`config.mk`:
```
export PLATFORM = ihp-sg13g2
export DESIGN_NAME = brute_force_matcher_dispatch_feeder_flat
export DESIGN_NICKNAME = d
export VERILOG_FILES = /design/src/rtl/brute_force_matcher_dispatch_feeder_if.sv /design/src/rtl/brute_force_matcher_dispatch_feeder.sv /design/src/flat_wrapper.sv
export SDC_FILE = /design/constraint.sdc
export NUM_CORES = 1
export LEC_CHECK = 0
export BUFFER_PORTS_ARGS = -buffer_cell sg13g2_buf_2
export CAP_MARGIN = 20
export CORE_AREA = 18 18 357 360
export DETAILED_ROUTE_END_ITERATION = 8
export DIE_AREA = 0 0 375 378
export HOLD_SLACK_MARGIN = 0.1
export PLACE_DENSITY = 0.63
export SETUP_SLACK_MARGIN = 0.15
export SKIP_LAST_GASP = 1
export SYNTH_ARGS = -nofsm -noshare
export SYNTH_HDL_FRONTEND = slang
export SYNTH_SLANG_ARGS = --single-unit
```
`constraint.sdc`:
```
create_clock -name clk -period 1.4 [get_ports clk]
set_clock_uncertainty 0.2 [all_clocks]
set_input_delay 0.07 -clock clk [delete_from_list [all_inputs] [get_ports clk]]
set_output_delay 0.07 -clock clk [all_outputs]
set_load 0.05 [all_outputs]
```
`src/rtl/brute_force_matcher_dispatch_feeder_if.sv`:
```
// Load-side bus between the brute-force matcher controller feeder and its request source / dispatch unit.
// The master modport is the feeder; the slave modport is whatever sits on the other side.
interface brute_force_matcher_dispatch_feeder_if #(
    parameter int C_BEAT_WIDTH    = 512,
    parameter int C_CELL_ID_WIDTH = 16
);
    logic                                  req_valid;
    logic                                  req_ready;
    logic [1:0]                            req_buffer_select;
    logic [15:0]                           req_kp_count;
    logic                                  src_valid;
    logic                                  src_ready;
    logic [C_BEAT_WIDTH-1:0]               src_data;
    logic [C_CELL_ID_WIDTH-1:0]            src_cell_id;
    logic                                  begin_load_fifo;
    logic [1:0]                            descriptor_buffer_select;
    logic [15:0]                           total_keypoint_load_count;
    logic                                  dispatch_unit_datain_valid;
    logic [C_BEAT_WIDTH+C_CELL_ID_WIDTH-1:0] dispatch_unit_datain;
    logic                                  dispatch_unit_done_buffer_load;
    logic                                  feeder_busy;
    logic                                  err_timeout;
    logic                                  err_early_done;

    modport master (
        input  req_valid, req_buffer_select, req_kp_count,
        input  src_valid, src_data, src_cell_id,
        input  dispatch_unit_done_buffer_load,
        output req_ready, src_ready, begin_load_fifo,
        output descriptor_buffer_select, total_keypoint_load_count,
        output dispatch_unit_datain_valid, dispatch_unit_datain,
        output feeder_busy, err_timeout, err_early_done
    );

    modport slave (
        output req_valid, req_buffer_select, req_kp_count,
        output src_valid, src_data, src_cell_id,
        output dispatch_unit_done_buffer_load,
        input  req_ready, src_ready, begin_load_fifo,
        input  descriptor_buffer_select, total_keypoint_load_count,
        input  dispatch_unit_datain_valid, dispatch_unit_datain,
        input  feeder_busy, err_timeout, err_early_done
    );
endinterface

```
`src/rtl/brute_force_matcher_dispatch_feeder.sv`:
```
// Feeds the dispatch unit's load port: one request -> begin pulse, gap, count*C_BEATS_PER_KP beats, done wait.
// The dispatch unit cannot stall, so all pacing and beat accounting lives here; every output is registered.
module brute_force_matcher_dispatch_feeder #(
    parameter int C_BEAT_WIDTH    = 512,
    parameter int C_CELL_ID_WIDTH = 16,
    parameter int C_BEATS_PER_KP  = 4,
    parameter int C_DONE_TIMEOUT  = 1024
) (
    input  logic clk,
    input  logic rst_n,
    brute_force_matcher_dispatch_feeder_if.master bus
);
    localparam int BEAT_W  = (C_BEATS_PER_KP > 1) ? $clog2(C_BEATS_PER_KP) : 1;
    localparam int TIMER_W = (C_DONE_TIMEOUT > 1) ? $clog2(C_DONE_TIMEOUT) : 1;
    localparam int OUT_W   = C_BEAT_WIDTH + C_CELL_ID_WIDTH;

    typedef enum logic [2:0] {
        S_IDLE,
        S_BEGIN,
        S_GAP,
        S_STREAM,
        S_WAIT_DONE
    } state_t;

    state_t              state;
    logic [15:0]         kp_remaining;
    logic [BEAT_W-1:0]   beat_cnt;
    logic [TIMER_W-1:0]  timer;

    logic beat_accept;
    logic last_beat_of_kp;
    assign beat_accept     = bus.src_valid && bus.src_ready;
    assign last_beat_of_kp = (beat_cnt == BEAT_W'(C_BEATS_PER_KP - 1));

    // Handshake flags (req_ready, src_ready, feeder_busy) are set on the transition into the state they belong to.
    always_ff @(posedge clk or negedge rst_n) begin
        if (!rst_n) begin
            state                          <= S_IDLE;
            kp_remaining                   <= '0;
            beat_cnt                       <= '0;
            timer                          <= '0;
            bus.req_ready                  <= 1'b0;
            bus.src_ready                  <= 1'b0;
            bus.begin_load_fifo            <= 1'b0;
            bus.descriptor_buffer_select   <= '0;
            bus.total_keypoint_load_count  <= '0;
            bus.dispatch_unit_datain_valid <= 1'b0;
            bus.dispatch_unit_datain       <= '0;
            bus.feeder_busy                <= 1'b0;
            bus.err_timeout                <= 1'b0;
            bus.err_early_done             <= 1'b0;
        end else begin
            bus.begin_load_fifo            <= 1'b0;
            bus.dispatch_unit_datain_valid <= 1'b0;

            case (state)
                S_IDLE: begin
                    if (bus.req_valid && bus.req_ready) begin
                        bus.descriptor_buffer_select  <= bus.req_buffer_select;
                        bus.total_keypoint_load_count <= bus.req_kp_count;
                        kp_remaining                  <= bus.req_kp_count;
                        beat_cnt                      <= '0;
                        bus.err_timeout               <= 1'b0;
                        bus.err_early_done            <= 1'b0;
                        bus.begin_load_fifo           <= 1'b1;
                        bus.req_ready                 <= 1'b0;
                        bus.feeder_busy               <= 1'b1;
                        state                         <= S_BEGIN;
                    end else begin
                        bus.req_ready <= 1'b1;
                    end
                end

                S_BEGIN: begin
                    if (bus.dispatch_unit_done_buffer_load) bus.err_early_done <= 1'b1;
                    state <= S_GAP;
                end

                // The gap cycle lets the dispatch unit settle into its load state before any beat.
                S_GAP: begin
                    if (bus.dispatch_unit_done_buffer_load) bus.err_early_done <= 1'b1;
                    if (kp_remaining == 16'd0) begin
                        timer <= '0;
                        state <= S_WAIT_DONE;
                    end else begin
                        bus.src_ready <= 1'b1;
                        state         <= S_STREAM;
                    end
                end

                S_STREAM: begin
                    if (bus.dispatch_unit_done_buffer_load) bus.err_early_done <= 1'b1;
                    if (beat_accept) begin
                        bus.dispatch_unit_datain_valid <= 1'b1;
                        bus.dispatch_unit_datain       <= OUT_W'({bus.src_cell_id, bus.src_data});
                        if (last_beat_of_kp) begin
                            beat_cnt     <= '0;
                            kp_remaining <= kp_remaining - 16'd1;
                            if (kp_remaining == 16'd1) begin
                                bus.src_ready <= 1'b0;
                                timer         <= '0;
                                state         <= S_WAIT_DONE;
                            end
                        end else begin
                            beat_cnt <= beat_cnt + BEAT_W'(1);
                        end
                    end
                end

                S_WAIT_DONE: begin
                    if (bus.dispatch_unit_done_buffer_load) begin
                        bus.feeder_busy <= 1'b0;
                        bus.req_ready   <= 1'b1;
                        state           <= S_IDLE;
                    end else if (timer == TIMER_W'(C_DONE_TIMEOUT - 1)) begin
                        bus.err_timeout <= 1'b1;
                        bus.feeder_busy <= 1'b0;
                        bus.req_ready   <= 1'b1;
                        state           <= S_IDLE;
                    end else begin
                        timer <= timer + TIMER_W'(1);
                    end
                end

                default: begin
                    bus.src_ready   <= 1'b0;
                    bus.feeder_busy <= 1'b0;
                    state           <= S_IDLE;
                end
            endcase
        end
    end
endmodule
```
`src/flat_wrapper.sv`:
```
// flat-port wrapper written by rule: the top's interface ports become plain ports
module brute_force_matcher_dispatch_feeder_flat 
#(
    parameter int C_BEAT_WIDTH    = 512,
    parameter int C_CELL_ID_WIDTH = 16,
    parameter int C_BEATS_PER_KP  = 4,
    parameter int C_DONE_TIMEOUT  = 1024
)
  (clk, rst_n, bus_req_valid, bus_req_buffer_select, bus_req_kp_count, bus_src_valid, bus_src_data, bus_src_cell_id, bus_dispatch_unit_done_buffer_load, bus_req_ready, bus_src_ready, bus_begin_load_fifo, bus_descriptor_buffer_select, bus_total_keypoint_load_count, bus_dispatch_unit_datain_valid, bus_dispatch_unit_datain, bus_feeder_busy, bus_err_timeout, bus_err_early_done);
  brute_force_matcher_dispatch_feeder_if #(.C_BEAT_WIDTH(C_BEAT_WIDTH), .C_CELL_ID_WIDTH(C_CELL_ID_WIDTH)) bus_i ();
  input  logic clk;
  input  logic rst_n;
  input wire logic [$bits(bus_i.req_valid)-1:0] bus_req_valid;
  input wire logic [$bits(bus_i.req_buffer_select)-1:0] bus_req_buffer_select;
  input wire logic [$bits(bus_i.req_kp_count)-1:0] bus_req_kp_count;
  input wire logic [$bits(bus_i.src_valid)-1:0] bus_src_valid;
  input wire logic [$bits(bus_i.src_data)-1:0] bus_src_data;
  input wire logic [$bits(bus_i.src_cell_id)-1:0] bus_src_cell_id;
  input wire logic [$bits(bus_i.dispatch_unit_done_buffer_load)-1:0] bus_dispatch_unit_done_buffer_load;
  output wire logic [$bits(bus_i.req_ready)-1:0] bus_req_ready;
  output wire logic [$bits(bus_i.src_ready)-1:0] bus_src_ready;
  output wire logic [$bits(bus_i.begin_load_fifo)-1:0] bus_begin_load_fifo;
  output wire logic [$bits(bus_i.descriptor_buffer_select)-1:0] bus_descriptor_buffer_select;
  output wire logic [$bits(bus_i.total_keypoint_load_count)-1:0] bus_total_keypoint_load_count;
  output wire logic [$bits(bus_i.dispatch_unit_datain_valid)-1:0] bus_dispatch_unit_datain_valid;
  output wire logic [$bits(bus_i.dispatch_unit_datain)-1:0] bus_dispatch_unit_datain;
  output wire logic [$bits(bus_i.feeder_busy)-1:0] bus_feeder_busy;
  output wire logic [$bits(bus_i.err_timeout)-1:0] bus_err_timeout;
  output wire logic [$bits(bus_i.err_early_done)-1:0] bus_err_early_done;
  assign bus_i.req_valid = bus_req_valid;
  assign bus_i.req_buffer_select = bus_req_buffer_select;
  assign bus_i.req_kp_count = bus_req_kp_count;
  assign bus_i.src_valid = bus_src_valid;
  assign bus_i.src_data = bus_src_data;
  assign bus_i.src_cell_id = bus_src_cell_id;
  assign bus_i.dispatch_unit_done_buffer_load = bus_dispatch_unit_done_buffer_load;
  assign bus_req_ready = bus_i.req_ready;
  assign bus_src_ready = bus_i.src_ready;
  assign bus_begin_load_fifo = bus_i.begin_load_fifo;
  assign bus_descriptor_buffer_select = bus_i.descriptor_buffer_select;
  assign bus_total_keypoint_load_count = bus_i.total_keypoint_load_count;
  assign bus_dispatch_unit_datain_valid = bus_i.dispatch_unit_datain_valid;
  assign bus_dispatch_unit_datain = bus_i.dispatch_unit_datain;
  assign bus_feeder_busy = bus_i.feeder_busy;
  assign bus_err_timeout = bus_i.err_timeout;
  assign bus_err_early_done = bus_i.err_early_done;
  brute_force_matcher_dispatch_feeder #(.C_BEAT_WIDTH(C_BEAT_WIDTH), .C_CELL_ID_WIDTH(C_CELL_ID_WIDTH), .C_BEATS_PER_KP(C_BEATS_PER_KP), .C_DONE_TIMEOUT(C_DONE_TIMEOUT)) u_core (.clk(clk), .rst_n(rst_n), .bus(bus_i));
endmodule
```
# Word level (Yosys, flattened, before mapping)
# Cells that the tools add are included.
[classes]
addsub = 3
n_reduce_logical = 21
n_eq_ne = 18
bitwise_logic = 2
mux = 45
[op_table]
columns = ["operator", "count"]
rows = [
  ["$mux W10", 6],
  ["$mux W16", 3],
  ["$pmux W16 S2", 1],
  ["$pmux W10 S3", 1],
  ["$mux W3", 7],
  ["$mux W1", 17],
  ["$eq A16 B1 Y1 const B", 1],
  ["$logic_not A16 Y1", 1],
  ["$sub A16 B1 Y16 const B", 1],
  ["$pmux W3 S5", 1],
  ["$ne A2 B1 Y1 const B", 7],
  ["$add A10 B1 Y10 const B", 1],
  ["$eq A10 B10 Y1 const B", 1],
  ["$reduce_and A5 Y1", 2],
  ["$reduce_and A3 Y1", 3],
  ["$reduce_and A4 Y1", 2],
  ["$reduce_and A7 Y1", 1],
  ["$eq A3 B2 Y1 const B", 2],
  ["$mux W2", 3],
  ["$ne A2 B2 Y1 const B", 3],
  ["$pmux W1 S2", 3],
  ["$pmux W1 S3", 2],
  ["$reduce_and A2 Y1", 3],
  ["$reduce_bool A2 Y1", 3],
  ["11 further kinds", 14],
]
[totals]
wordCells = 103
out_inout_bits = 553
ff_bits = 584

# Depth between registers and ports, before layout
# Gate-level depths: netlist of run 1.
[logic_depth]
depth_word = 5
ltp_mapped = 10

# Worst setup path after synthesis of run 1
# Ideal clock, no wire load.
[synth_path]
path_type = "flip-flop to flip-flop"
from = "reg u_core.kp_remaining[8]"
to = "reg u_core.timer[0]"
required_ps = 1072
arrival_time_ps = 1233
stages_incl_launch_ff = 9
synth_period_minus_slack_ps = 1561
path_buffers = 3
setup_time_ps = 128
path_slack_ps = -161
path_cell_list = "dfrbpq_1 -> buf_8 -> or4_1 -> buf_4 -> nor4_2 -> nand3_1 -> a221oi_1 -> buf_8 -> a21oi_1"
[synth_via]
elab_chain_len = 3
[synth_rtl]
columns = ["element", "line_no", "rtl"]
rows = [
  ["start, declared", "brute_force_matcher_dispatch_feeder.sv:26", "logic [15:0] kp_remaining;"],
  ["start signal, assigned", "brute_force_matcher_dispatch_feeder.sv:61", "kp_remaining <= bus.req_kp_count;"],
  ["start signal, assigned", "brute_force_matcher_dispatch_feeder.sv:98", "kp_remaining <= kp_remaining - 16'd1;"],
  ["$eq A16 B1 Y1 / $logic_not A16 Y1 (equally long branches)", "brute_force_matcher_dispatch_feeder.sv:99, brute_force_matcher_dispatch_feeder.sv:82", ""],
  ["$ne A2 B1 Y1 (no line)", "-", ""],
  ["$reduce_and A7 Y1 (no line) (*)", "-", ""],
  ["end signal, assigned", "brute_force_matcher_dispatch_feeder.sv:121", "timer <= timer + TIMER_W'(1);"],
  ["end, declared", "brute_force_matcher_dispatch_feeder.sv:28", "logic [TIMER_W-1:0] timer;"],
]
# Every way passes the cells marked *; elsewhere a longest branch is shown, timed or not.
# A chain may end at the register's enable or synchronous reset.

# Worst setup path after layout of run 1
[layout_path]
from = "reg u_core.kp_remaining[11]"
to = "reg u_core.timer[3]"
# The elaborated chain is that of the path after synthesis.

==> metrics.md, run 1 <==
| Metric | Value |
|---|---|
| Number of levels the H-tree was split into | `4` |
| Remaining design rule violation count | `0` |
| Global-route wire length before repair | `202100 um` |
| First-iteration detailed-routing DRC count | `2106` |
| Master cell of the clock root buffer | `buf_16` |
| Stage delay of the slowest cell on the critical path | `230 ps` |
| Violated checks | `fanout limit, setup timing` |
| Number of slew-limit violations in the final report | `0` |
| Critical path launch point type | `flop` |
| Final hold violation count | `0` |
| Register share of total power | `49.7%` |
| Detailed-router iteration count before antenna repair | `5` |
| Largest delay share family, worst path | `simple AND/OR/NAND/NOR gates` |
| Antenna violations before repair | `0` |
| Number of failing setup endpoints in the final timing report | `135` |
| Layout fillers | `4023` |
| Routability cong. | `0.6776` |
| Status | `complete, but fails checks` |
| Area of all sequential standard cells | `28610 um2` |
| Largest net degree at the start of global routing | `17` |
| Largest area contributor in the netlist | `dfrbpq_1` |
| Register area share after synthesis | `69.56%` |
| Internal power component | `38530 uW` |
| Max rail drop VDD | `18670 uV` |
| Tightest slew margin relative to the limit | `87.19%` |
| CTS Buffer Depth | `3` |
| Number of synthesis warnings | `1` |
| Area of the core | `115100 um2` |
| Max Cap Violations | `0` |
| Worst Path Max Fanout | `7` |
| Die footprint | `141800 um2` |
| Arrival time of data at the critical path endpoint | `1610 ps` |
| Share of total power in combinational logic | `18.9%` |
| TritonCTS Buffers | `90` |
| Leading post-synthesis cells by cell area | `dfrbpq_1 (70%), mux2_1 (24%), buf_2 (1.3%)` |
| Net count of the finished layout | `4531` |
| Final std cell area, no fill | `80170 um2` |
| Total Neg Setup Slack | `-4438 ps` |
| Maximum achievable frequency | `623.4 MHz` |
| Unrepaired setup endpoints after global routing | `yes` |
| Latest clock arrival within the worst-skew pair | `340 ps` |
| Die W | `375 um` |
| Grt total ovfl | `0` |
| Metal4 Wirelength | `13450 um` |
| Sum of buffers and inverters on the critical path | `2` |
| Cell area after placement | `53740 um2` |
| Port Buffer Count | `1103` |
| Leakage power | `3.352 uW` |
| Required time reported for the critical path endpoint | `1410 ps` |
| Final setup slack of the worst path | `-204.0 ps` |
| Number of max-fanout violations in the final report | `1` |
| Uppermost layer routed | `Metal5` |
| Detail Placement HPWL | `108700 um` |
| Fin crit share | `114.6%` |
| Type of destination of the critical path | `flop` |
| Commonest cells in the synthesized netlist | `dfrbpq_1 (584), mux2_1 (545), buf_2 (59), o21ai_1 (37), a21oi_1 (28)` |
| Clock transition at path regs | `20 ps` |
| Power density over the cells | `620.8 nW/um2` |
| Number of sinks driven by the clock tree | `584` |
| Total area of multi-input combinational cells | `11690 um2` |
| Most frequent cell after synthesis | `dfrbpq_1` |
| Switching fraction of total power | `22.59%` |
| Number of tap cells added at floorplan | `0` |
| Total routed wirelength | `179100 um` |
| Vias per std cell | `6.216` |
| Synth Register Bits | `584` |
| Metal3 layer wire length in the routed design | `68030 um` |
| Clock tree from TritonCTS | `done` |
| Count of cell types in the netlist | `29` |
| Critical path cell sequence | `or4_1, nor4_2, buf_2, nand3_1, a221oi_1, buf_2, a22oi_1` |
| Initial Utilization | `35.73%` |
| Via Count | `24770` |
| Category of the critical setup timing path | `reg -> reg` |
| Proportion of layout cells with a drive suffix above 1 | `36.09%` |
| Switch Pwr | `11240 uW` |
| Overall Global Routing Usage | `12.91%` |
| WL per Instance | `44.94 um` |
| Antenna-violating nets left | `0` |
| Die Ht | `378 um` |
| Post-synthesis area per instance | `28.98 um2` |
| Post-layout min period | `1604 ps` |
| Worst Hold Class | `in -> reg` |
| Number of global-route vias before repair | `21780` |
| Netlist Area Pre-Place | `41130 um2` |
| Net count after synthesis | `1970` |
| Mapped Cells | `1419` |
| Most used flip-flop cell after synthesis | `dfrbpq_1` |
| Fraction of power consumed by the clock network | `31.3%` |
| Count of pins on the block boundary | `1104` |
| Actual slew at the worst max-slew pin | `321.2 ps` |
| Growth of design area from synthesis to finish | `94.93%` |
| Wire length on Metal2 | `97210 um` |
| Most Frequent Cell on Critical Path | `buf_2` |
| Ant. Diodes | `0` |
| Critical Path Slowest Stage Cell | `a221oi_1` |
| Share of the synthesized area in the top cell type | `69.56%` |
| Standard-cell row count | `90` |
placed cells by master, fill, tap and decap left out, types with 2 or more instances in the layout:
master	Yosys	layout
nand2_1	20	14
a21oi_2	0	7
mux2_1	545	545
dfrbpq_1	584	583
buf_8	3	34
nand3b_1	2	2
nand3_1	16	16
inv_1	26	24
nand4_1	6	6
and2_1	5	4
nand2b_1	3	3
buf_4	4	9
buf_16	0	207
a21o_1	5	5
nor2_1	18	15
buf_2	59	1160
nor2_2	0	3
nor3_1	7	5
or4_1	3	3
buf_1	18	153
nor3_2	2	4
nand2_2	0	6
nor2b_1	2	2
nor4_2	1	3
a22oi_1	15	15
a21oi_1	28	21
dlygate4sd3_1	0	1087
or2_1	3	2
o21ai_1	37	37
repair_timing:
action,4_1_cts,5_1_grt
hold buffers,580,507
setup buffers,76,9
setup endpoints to repair,575,587
endpoints found under the hold margin,648,346
pin swaps,11,16
cloned,0,0
resized for setup,260,13
layout make-up:
cell class | count | area share, %
clock buffers | 97 | 5.488
flip-flops and latches | 584 | 35.69
multi-input cells | 725 | 14.59
repair buffers | 2553 | 44.04
inverters | 26 | 0.1992
worst register-to-register path, stage by stage (launching register included):
cell	delay [ps]
dfrbpq_1	180
or4_1	220
nor4_2	120
buf_2	130
nand3_1	130
a221oi_1	230
buf_2	170
a22oi_1	90
stage by stage:
step / std cells / util [%] / setup slack, ps / power (uW) / hold WS (ps)
after floorplan: 1419 / - / -156.4 / 28650 / -32.99
after global placement: 2712 / 46.66 / -192.0 / 31210 / 58.37
after detailed placement: 2716 / 46.68 / -165.7 / 31280 / 59.21
after CTS: 3469 / 62.34 / -189.0 / 47960 / -338.0
after global routing: 3985 / 69.64 / -308.1 / 50720 / -29.10
final: 3985 / 69.64 / -204.0 / 49770 / 8.924
per-layer routing:
layer | up-vias | GRT usage [%]
Metal3 | 1363 | 19.36
Metal5 | - | 0
Metal2 | 12720 | 33.07
Metal4 | 16 | 0.7435
Metal1 | 10670 | -
power groups by stage:
stage / Sequential (uW) / Combinational (uW) / Clock [uW]
finish: 24800 / 9420 / 15600
global route: 24800 / 9690 / 16200
CTS: 24600 / 8110 / 15200
detailed placement: 24700 / 6550 / 0
global placement: 24700 / 6490 / 0
floorplan: 27000 / 1640 / 0
registers in the layout, summed over array words and instances, names as in the netlist, 2 cells and up:
name	count
u_core.timer	10
u_core.bus.total_keypoint_load_count	16
u_core.bus.dispatch_unit_datain	528
u_core.beat_cnt	2
u_core.state	3
u_core.bus.descriptor_buffer_select	2
u_core.kp_remaining	16
final timing paths:
kind / from / to / slack (ps) / cells past startpoint
max: u_core.kp_remaining[11] / u_core.timer[3] / -200 / 7
min: bus_src_valid / u_core.bus.src_ready / 9 / 7
max reg2reg: u_core.kp_remaining[11] / u_core.timer[3] / -200 / 7
min reg2reg: u_core.bus.err_early_done / u_core.bus.err_early_done / 110 / 2
max in group asynchronous: rst_n / u_core.state[0] / -70 / 7
min in group asynchronous: rst_n / u_core.bus.dispatch_unit_datain[476] / 510 / 3
cells by family after synthesis:
family	Yosys count	synth area share, %
and+or+nand+nor	94	2.100
DFF	584	69.56
buffers and inverters	110	2.276
muxes	545	24.04
AOI/OAI and AO/OA	86	2.019
Note: power is estimated with default switching activity, not from simulation.
==> run 2: changes to the inputs <==
- CORE_AREA: 18 18 357 360 -> 18 18 364 367
- CTS_BUF_LIST: default -> sg13g2_buf_8
- DIE_AREA: 0 0 375 378 -> 0 0 382 385
- PLACE_DENSITY: 0.63 -> 0.61
==> run 2 against run 1 <==
  * The flow finishes with violations (hold timing, fanout limit, setup timing)
  * Register-to-register slack got worse by 60 ps
  * Global-route usage fell by 0.37 points
  * Non-clock buffer count rose by 59
  * Sequential share of layout area fell by 1.0 points
  * Clock-buffer cell count rose by 1
  * Highest routed layer unchanged
==> metrics.md, run 2 (synthesis gave the netlist of run 1 again) <==
| Metric | Value |
|---|---|
| Cell area after placement | `53250 um2` |
| Most Frequent Cell on Critical Path | `buf_16` |
| Number of tap cells added at floorplan | `0` |
| Proportion of layout cells with a drive suffix above 1 | `37.94%` |
| Clock transition at path regs | `30 ps` |
| Number of sinks driven by the clock tree | `584` |
| Number of levels the H-tree was split into | `4` |
| Actual slew at the worst max-slew pin | `317.5 ps` |
| Unrepaired setup endpoints after global routing | `yes` |
| Commonest non-fill, non-tap cell in the layout | `dlygate4sd3_1` |
| Number of cells on the worst hold path | `6` |
| Max Cap Violations | `0` |
| Area of the core | `120200 um2` |
| CTS Buffer Depth | `3` |
| Layout fillers | `4283` |
| Antenna-violating nets left | `0` |
| Total area of multi-input combinational cells | `11690 um2` |
| Post-layout min period | `1659 ps` |
| First-iteration detailed-routing DRC count | `2546` |
| Area of all sequential standard cells | `28670 um2` |
| Worst hold-check slack | `-65.04 ps` |
| Total routed wirelength | `183800 um` |
| Antenna violations before repair | `1` |
| Critical path launch point type | `flop` |
| Max rail drop VDD | `16390 uV` |
| Detail Placement HPWL | `108200 um` |
| Worst Hold Class | `in -> reg` |
| Count of pins on the block boundary | `1104` |
| Fraction of power consumed by the clock network | `22.0%` |
| Remaining design rule violation count | `0` |
| Share of total power in combinational logic | `22.8%` |
| Standard-cell row count | `92` |
| Switch Pwr | `10570 uW` |
| Power density over the cells | `543.4 nW/um2` |
| HP Start | `bus_src_valid` |
| Critical path cell sequence | `nand3b_1, or2_1, inv_4, buf_16, buf_16, buf_16, buf_1, buf_2, buf_8, buf_1, mux2_1` |
| Stage delay of the slowest cell on the critical path | `190 ps` |
| Required time reported for the critical path endpoint | `1470 ps` |
| Internal reg-to-reg setup slack | `-260 ps` |
| Tightest slew margin relative to the limit | `87.34%` |
| WL per Instance | `45.39 um` |
| Die Ht | `385 um` |
| Critical R2R Capture | `u_core.bus.dispatch_unit_datain[15]` |
| Type of destination of the critical path | `flop` |
| Port Buffer Count | `1103` |
| Number of global-route vias before repair | `21920` |
| Final setup slack of the worst path | `-259.2 ps` |
| Internal power component | `34370 uW` |
| Number of slew-limit violations in the final report | `0` |
| Worst-case reg-to-reg path depth | `11` |
| Overall Global Routing Usage | `12.55%` |
| Growth of design area from synthesis to finish | `101.1%` |
| Grt total ovfl | `0` |
| Master cell of the clock root buffer | `buf_8` |
| Critical Path Slowest Stage Cell | `mux2_1` |
| Largest net degree at the start of global routing | `17` |
| Die W | `382 um` |
| Flip-flop count of the largest register, all copies and words added | `528` |
| Initial Utilization | `34.22%` |
| FF-to-FF Start | `u_core.state[2]` |
| Leakage power | `3.585 uW` |
| Uppermost layer routed | `Metal5` |
| Commonest cells after routing, fill and taps aside | `dlygate4sd3_1 (1099), buf_2 (996), dfrbpq_1 (548), mux2_1 (544), buf_8 (249)` |
| Metal4 Wirelength | `13770 um` |
| Worst Path Max Fanout | `8` |
| Latest clock arrival within the worst-skew pair | `370 ps` |
| Violated checks | `hold timing, fanout limit, setup timing` |
| Detailed-router iteration count before antenna repair | `5` |
| Final std cell area, no fill | `82710 um2` |
| Category of the critical setup timing path | `reg -> reg` |
| TritonCTS Buffers | `91` |
| Largest regs | `u_core.bus.dispatch_unit_datain (528), u_core.bus.total_keypoint_load_count (16), u_core.kp_remaining (16)` |
| Ant. Diodes | `0` |
| Wire length on Metal2 | `101400 um` |
| Clock tree from TritonCTS | `done` |
| Post-route core utilization | `68.82%` |
| Status | `complete, but fails checks` |
| Maximum achievable frequency | `602.7 MHz` |
| Via Count | `25010` |
| Vias per std cell | `6.176` |
| Routability cong. | `0.6704` |
| Switching fraction of total power | `23.52%` |
| Arrival time of data at the critical path endpoint | `1730 ps` |
| Final hold violation count | `4` |
| Net count of the finished layout | `4591` |
| Destination of the worst hold path | `u_core.state[2]` |
| Metal3 layer wire length in the routed design | `68610 um` |
| Die footprint | `147100 um2` |
| Number of failing setup endpoints in the final timing report | `504` |
| Fin crit share | `118.5%` |
| Top reg by flops | `u_core.bus.dispatch_unit_datain` |
| Register share of total power | `55.2%` |
| Global-route wire length before repair | `203400 um` |
| Number of max-fanout violations in the final report | `1` |
run 2: cell type report:
cell class,count,area share [%]
Timing Repair Buffer,2612,48.19
Sequential cell,584,34.67
Multi-Input combinational cell,725,14.13
Clock buffer,98,2.795
Inverter,26,0.1865
Clock inverter,4,0.02852
run 2: how the worst max path moves through the flow:
stage	startpoint	depth (start not counted)	slack [ps]	to
after floorplan	u_core.kp_remaining[8]	8	-160	u_core.timer[7]
after global placement	u_core.state[2]	7	-150	u_core.bus.dispatch_unit_datain[258]
after detailed placement	u_core.state[2]	8	-260	u_core.bus.dispatch_unit_datain[330]
after CTS	u_core.kp_remaining[9]	7	-150	u_core.timer[3]
after global routing	u_core.kp_remaining[9]	7	-300	u_core.timer[5]
final	u_core.state[2]	11	-260	u_core.bus.dispatch_unit_datain[15]
run 2: routing by layer:
layer   up-vias  track usage, %
Metal2    12760           32.32
Metal3     1437           18.69
Metal4       14          0.6637
Metal5        -               0
Metal1    10790               -
run 2: stage by stage:
step | setup slack, ps | cells | power, uW | setup TNS, ps | hold WS, ps
after global placement | -151.3 | 2715 | 31140 | -40180 | 57.22
after detailed placement | -258.5 | 2720 | 31190 | -31680 | 56.27
after global routing | -301.5 | 4049 | 45840 | -55950 | -90.94
final | -259.2 | 4049 | 44950 | -45610 | -65.04
after CTS | -145.1 | 3486 | 42250 | -12260 | -367.0
after floorplan | -156.4 | 1419 | 28650 | -4898 | -32.99
run 2: power groups by stage:
| stage | Sequential [uW] | Clock (uW) | Combinational, uW |
|---|---|---|---|
| final | 24800 | 9890 | 10200 |
| after global routing | 24900 | 10400 | 10500 |
| after floorplan | 27000 | 0 | 1640 |
| after CTS | 24600 | 9460 | 8220 |
| after global placement | 24700 | 0 | 6400 |
| after detailed placement | 24700 | 0 | 6470 |
run 2: repair_timing:
action,CTS,global route
gates resized for setup,405,388
hold buffers,582,517
cloned,0,0
endpoints found under the setup margin,562,792
pin swaps,16,12
endpoints found under the hold margin,712,584
setup buffers,82,46
run 2: critical path: cells and delay by family, from the launching register on:
family / cells / cell delay, ps
and+or+nand+nor: 2 / 300
DFF: 1 / 180
buffers and inverters: 8 / 680
muxes: 1 / 190
==> run 3: changes to the inputs <==
- REMOVE_ABC_BUFFERS: default -> 1
==> run 3 against run 2 <==
  * The flow still finishes with violations (hold timing, fanout limit, setup timing)
  * Sequential share of layout area increased by 1.3 points
  * Combinational power decreased by 6%
  * Total power shrank 1.9%
  * Sequential power about the same
  * Cell count is 0.82% lower
  * Design area shrank 3.8%
  * Utilization is 2.6 points lower
  * First-iteration DRC count down 9.8%
  * Critical path depth shrank 4
  * Hold slack worse by 14 ps
  * Critical path type is now in -> async
==> metrics.md, run 3 (synthesis gave the netlist of run 1 again) <==
| Metric | Value |
|---|---|
| Die Ht | `385 um` |
| Number of sinks driven by the clock tree | `584` |
| Final setup slack of the worst path | `-156.0 ps` |
| Number of tap cells added at floorplan | `0` |
| Required time reported for the critical path endpoint | `1390 ps` |
| Worst-case reg-to-reg path depth | `7` |
| Grt total ovfl | `0` |
| Global-route wire length before repair | `201000 um` |
| Tightest slew margin relative to the limit | `86.87%` |
| Max rail drop VDD | `10940 uV` |
| Net count of the finished layout | `4558` |
| Number of cells on the worst hold path | `6` |
| Antenna violations before repair | `2` |
| Growth of design area from synthesis to finish | `93.49%` |
| Fraction of power consumed by the clock network | `22.3%` |
| Clock transition at path regs | `30 ps` |
| Area of the core | `120200 um2` |
| Worst hold-check slack | `-78.63 ps` |
| Number of failing setup endpoints in the final timing report | `380` |
| Critical R2R Capture | `u_core.timer[2]` |
| Number of max-fanout violations in the final report | `1` |
| Die footprint | `147100 um2` |
| CTS Buffer Depth | `3` |
| Master cell of the clock root buffer | `buf_8` |
| Commonest non-fill, non-tap cell in the layout | `buf_2` |
| Violated checks | `hold timing, fanout limit, setup timing` |
| Leakage power | `3.665 uW` |
| Initial Utilization | `34.22%` |
| Clock tree from TritonCTS | `done` |
| Antenna-violating nets left | `0` |
| Actual slew at the worst max-slew pin | `329.1 ps` |
| Die W | `382 um` |
| Worst Hold Class | `in -> reg` |
| Detail Placement HPWL | `111200 um` |
| Largest regs | `u_core.bus.dispatch_unit_datain (528), u_core.bus.total_keypoint_load_count (16), u_core.kp_remaining (16)` |
| Proportion of layout cells with a drive suffix above 1 | `35.97%` |
| Metal3 layer wire length in the routed design | `68450 um` |
| Number of global-route vias before repair | `21840` |
| Switching fraction of total power | `23.37%` |
| Share of total power in combinational logic | `21.7%` |
| Area of all sequential standard cells | `28610 um2` |
| Fin crit share | `111.1%` |
| Register share of total power | `56.0%` |
| Switch Pwr | `10300 uW` |
| Number of slew-limit violations in the final report | `0` |
| Final hold violation count | `1` |
| Total routed wirelength | `175400 um` |
| Arrival time of data at the critical path endpoint | `1540 ps` |
| Internal power component | `33780 uW` |
| Crit path from | `rst_n` |
| Max Cap Violations | `0` |
| Cell area after placement | `53780 um2` |
| Critical path launch point type | `input pin` |
| Destination of the worst hold path | `u_core.state[2]` |
| Internal reg-to-reg setup slack | `-90 ps` |
| Status | `complete, but fails checks` |
| Standard-cell row count | `92` |
| WL per Instance | `43.67 um` |
| Post-layout min period | `1556 ps` |
| Number of levels the H-tree was split into | `4` |
| Total area of multi-input combinational cells | `11690 um2` |
| Flip-flop count of the largest register, all copies and words added | `528` |
| Largest net degree at the start of global routing | `17` |
| Wire length on Metal2 | `95850 um` |
| Metal4 Wirelength | `10820 um` |
| Vias per std cell | `6.046` |
| HP Start | `bus_src_valid` |
| Remaining design rule violation count | `0` |
| TritonCTS Buffers | `91` |
| Unrepaired setup endpoints after global routing | `yes` |
| Final std cell area, no fill | `79580 um2` |
| Overall Global Routing Usage | `12.33%` |
| Layout fillers | `4582` |
| Via Count | `24280` |
| Type of destination of the critical path | `asynchronous set/reset pin` |
| Worst Path Max Fanout | `8` |
| Port Buffer Count | `1103` |
| Power density over the cells | `554.0 nW/um2` |
| Latest clock arrival within the worst-skew pair | `390 ps` |
| Count of pins on the block boundary | `1104` |
| Maximum achievable frequency | `642.7 MHz` |
| FF-to-FF Start | `u_core.kp_remaining[9]` |
| First-iteration detailed-routing DRC count | `2297` |
| Commonest cells after routing, fill and taps aside | `buf_2 (1127), dlygate4sd3_1 (1103), dfrbpq_1 (582), mux2_1 (545), buf_1 (161)` |
| Routability cong. | `0.6950` |
| Detailed-router iteration count before antenna repair | `5` |
| Top reg by flops | `u_core.bus.dispatch_unit_datain` |
| Category of the critical setup timing path | `in -> async` |
## run 3: stage by stage
stage	setup WS [ps]	total power, uW	util (%)	cells	setup TNS [ps]
after floorplan	-8627	30260	-	1335	-4510090
after global placement	-87.33	31230	44.70	2724	-13460
after detailed placement	-436.8	31300	44.75	2732	-25470
after CTS	-68.58	42200	58.11	3459	-7241
after global routing	-207.4	44990	66.22	4016	-62410
final	-156.0	44090	66.22	4016	-14260
## run 3: critical path: stages
cell and delay (ps):
buf_2 90, buf_8 90, dlygate4sd3_1 580, buf_8 170, buf_8 70, buf_1 170, buf_1 280
## run 3: final cells by class
cell class | count | area share, %
antenna | 2 | 0.01368
clock buffer | 99 | 2.934
clock inverter | 1 | 0.009120
inverter | 26 | 0.1915
multi-input combinational | 725 | 14.69
sequential | 584 | 35.95
timing repair buffer | 2579 | 46.21
## run 3: power by group through the flow
stage | combinational, uW | clock, uW | sequential (uW)
2_1_floorplan | 3240 | 0 | 27000
3_3_place_gp | 6500 | 0 | 24700
3_5_place_dp | 6560 | 0 | 24700
4_1_cts | 8150 | 9490 | 24600
5_1_grt | 9840 | 10400 | 24800
6_report | 9560 | 9830 | 24700
## run 3: routing by layer
metal | vias to the layer above | part of all wire [%] | track usage [%]
Metal1 | 10740 | - | -
Metal4 | 10 | 6.2 | 0.3776
Metal2 | 12360 | 55 | 31.23
Metal5 | - | 0.15 | 0.07095
Metal3 | 1170 | 39 | 18.96
## run 3: worst max path at each step
| stage | to | cells after the start |
|---|---|---|
| final | u_core.bus.dispatch_unit_datain[50] | 7 |
| after floorplan | u_core.bus.dispatch_unit_datain_valid | 3 |
| after global routing | u_core.timer[5] | 7 |
| after global placement | u_core.bus.dispatch_unit_datain[296] | 8 |
| after detailed placement | u_core.bus.dispatch_unit_datain[435] | 9 |
| after CTS | u_core.timer[5] | 7 |
## run 3: timing repair
item | CTS | global route
resized for setup | 274 | 76
endpoints found under the setup margin | 579 | 584
hold endpoints to repair | 713 | 421
setup buffers | 50 | 30
pin swaps | 26 | 9
hold buffers | 578 | 525
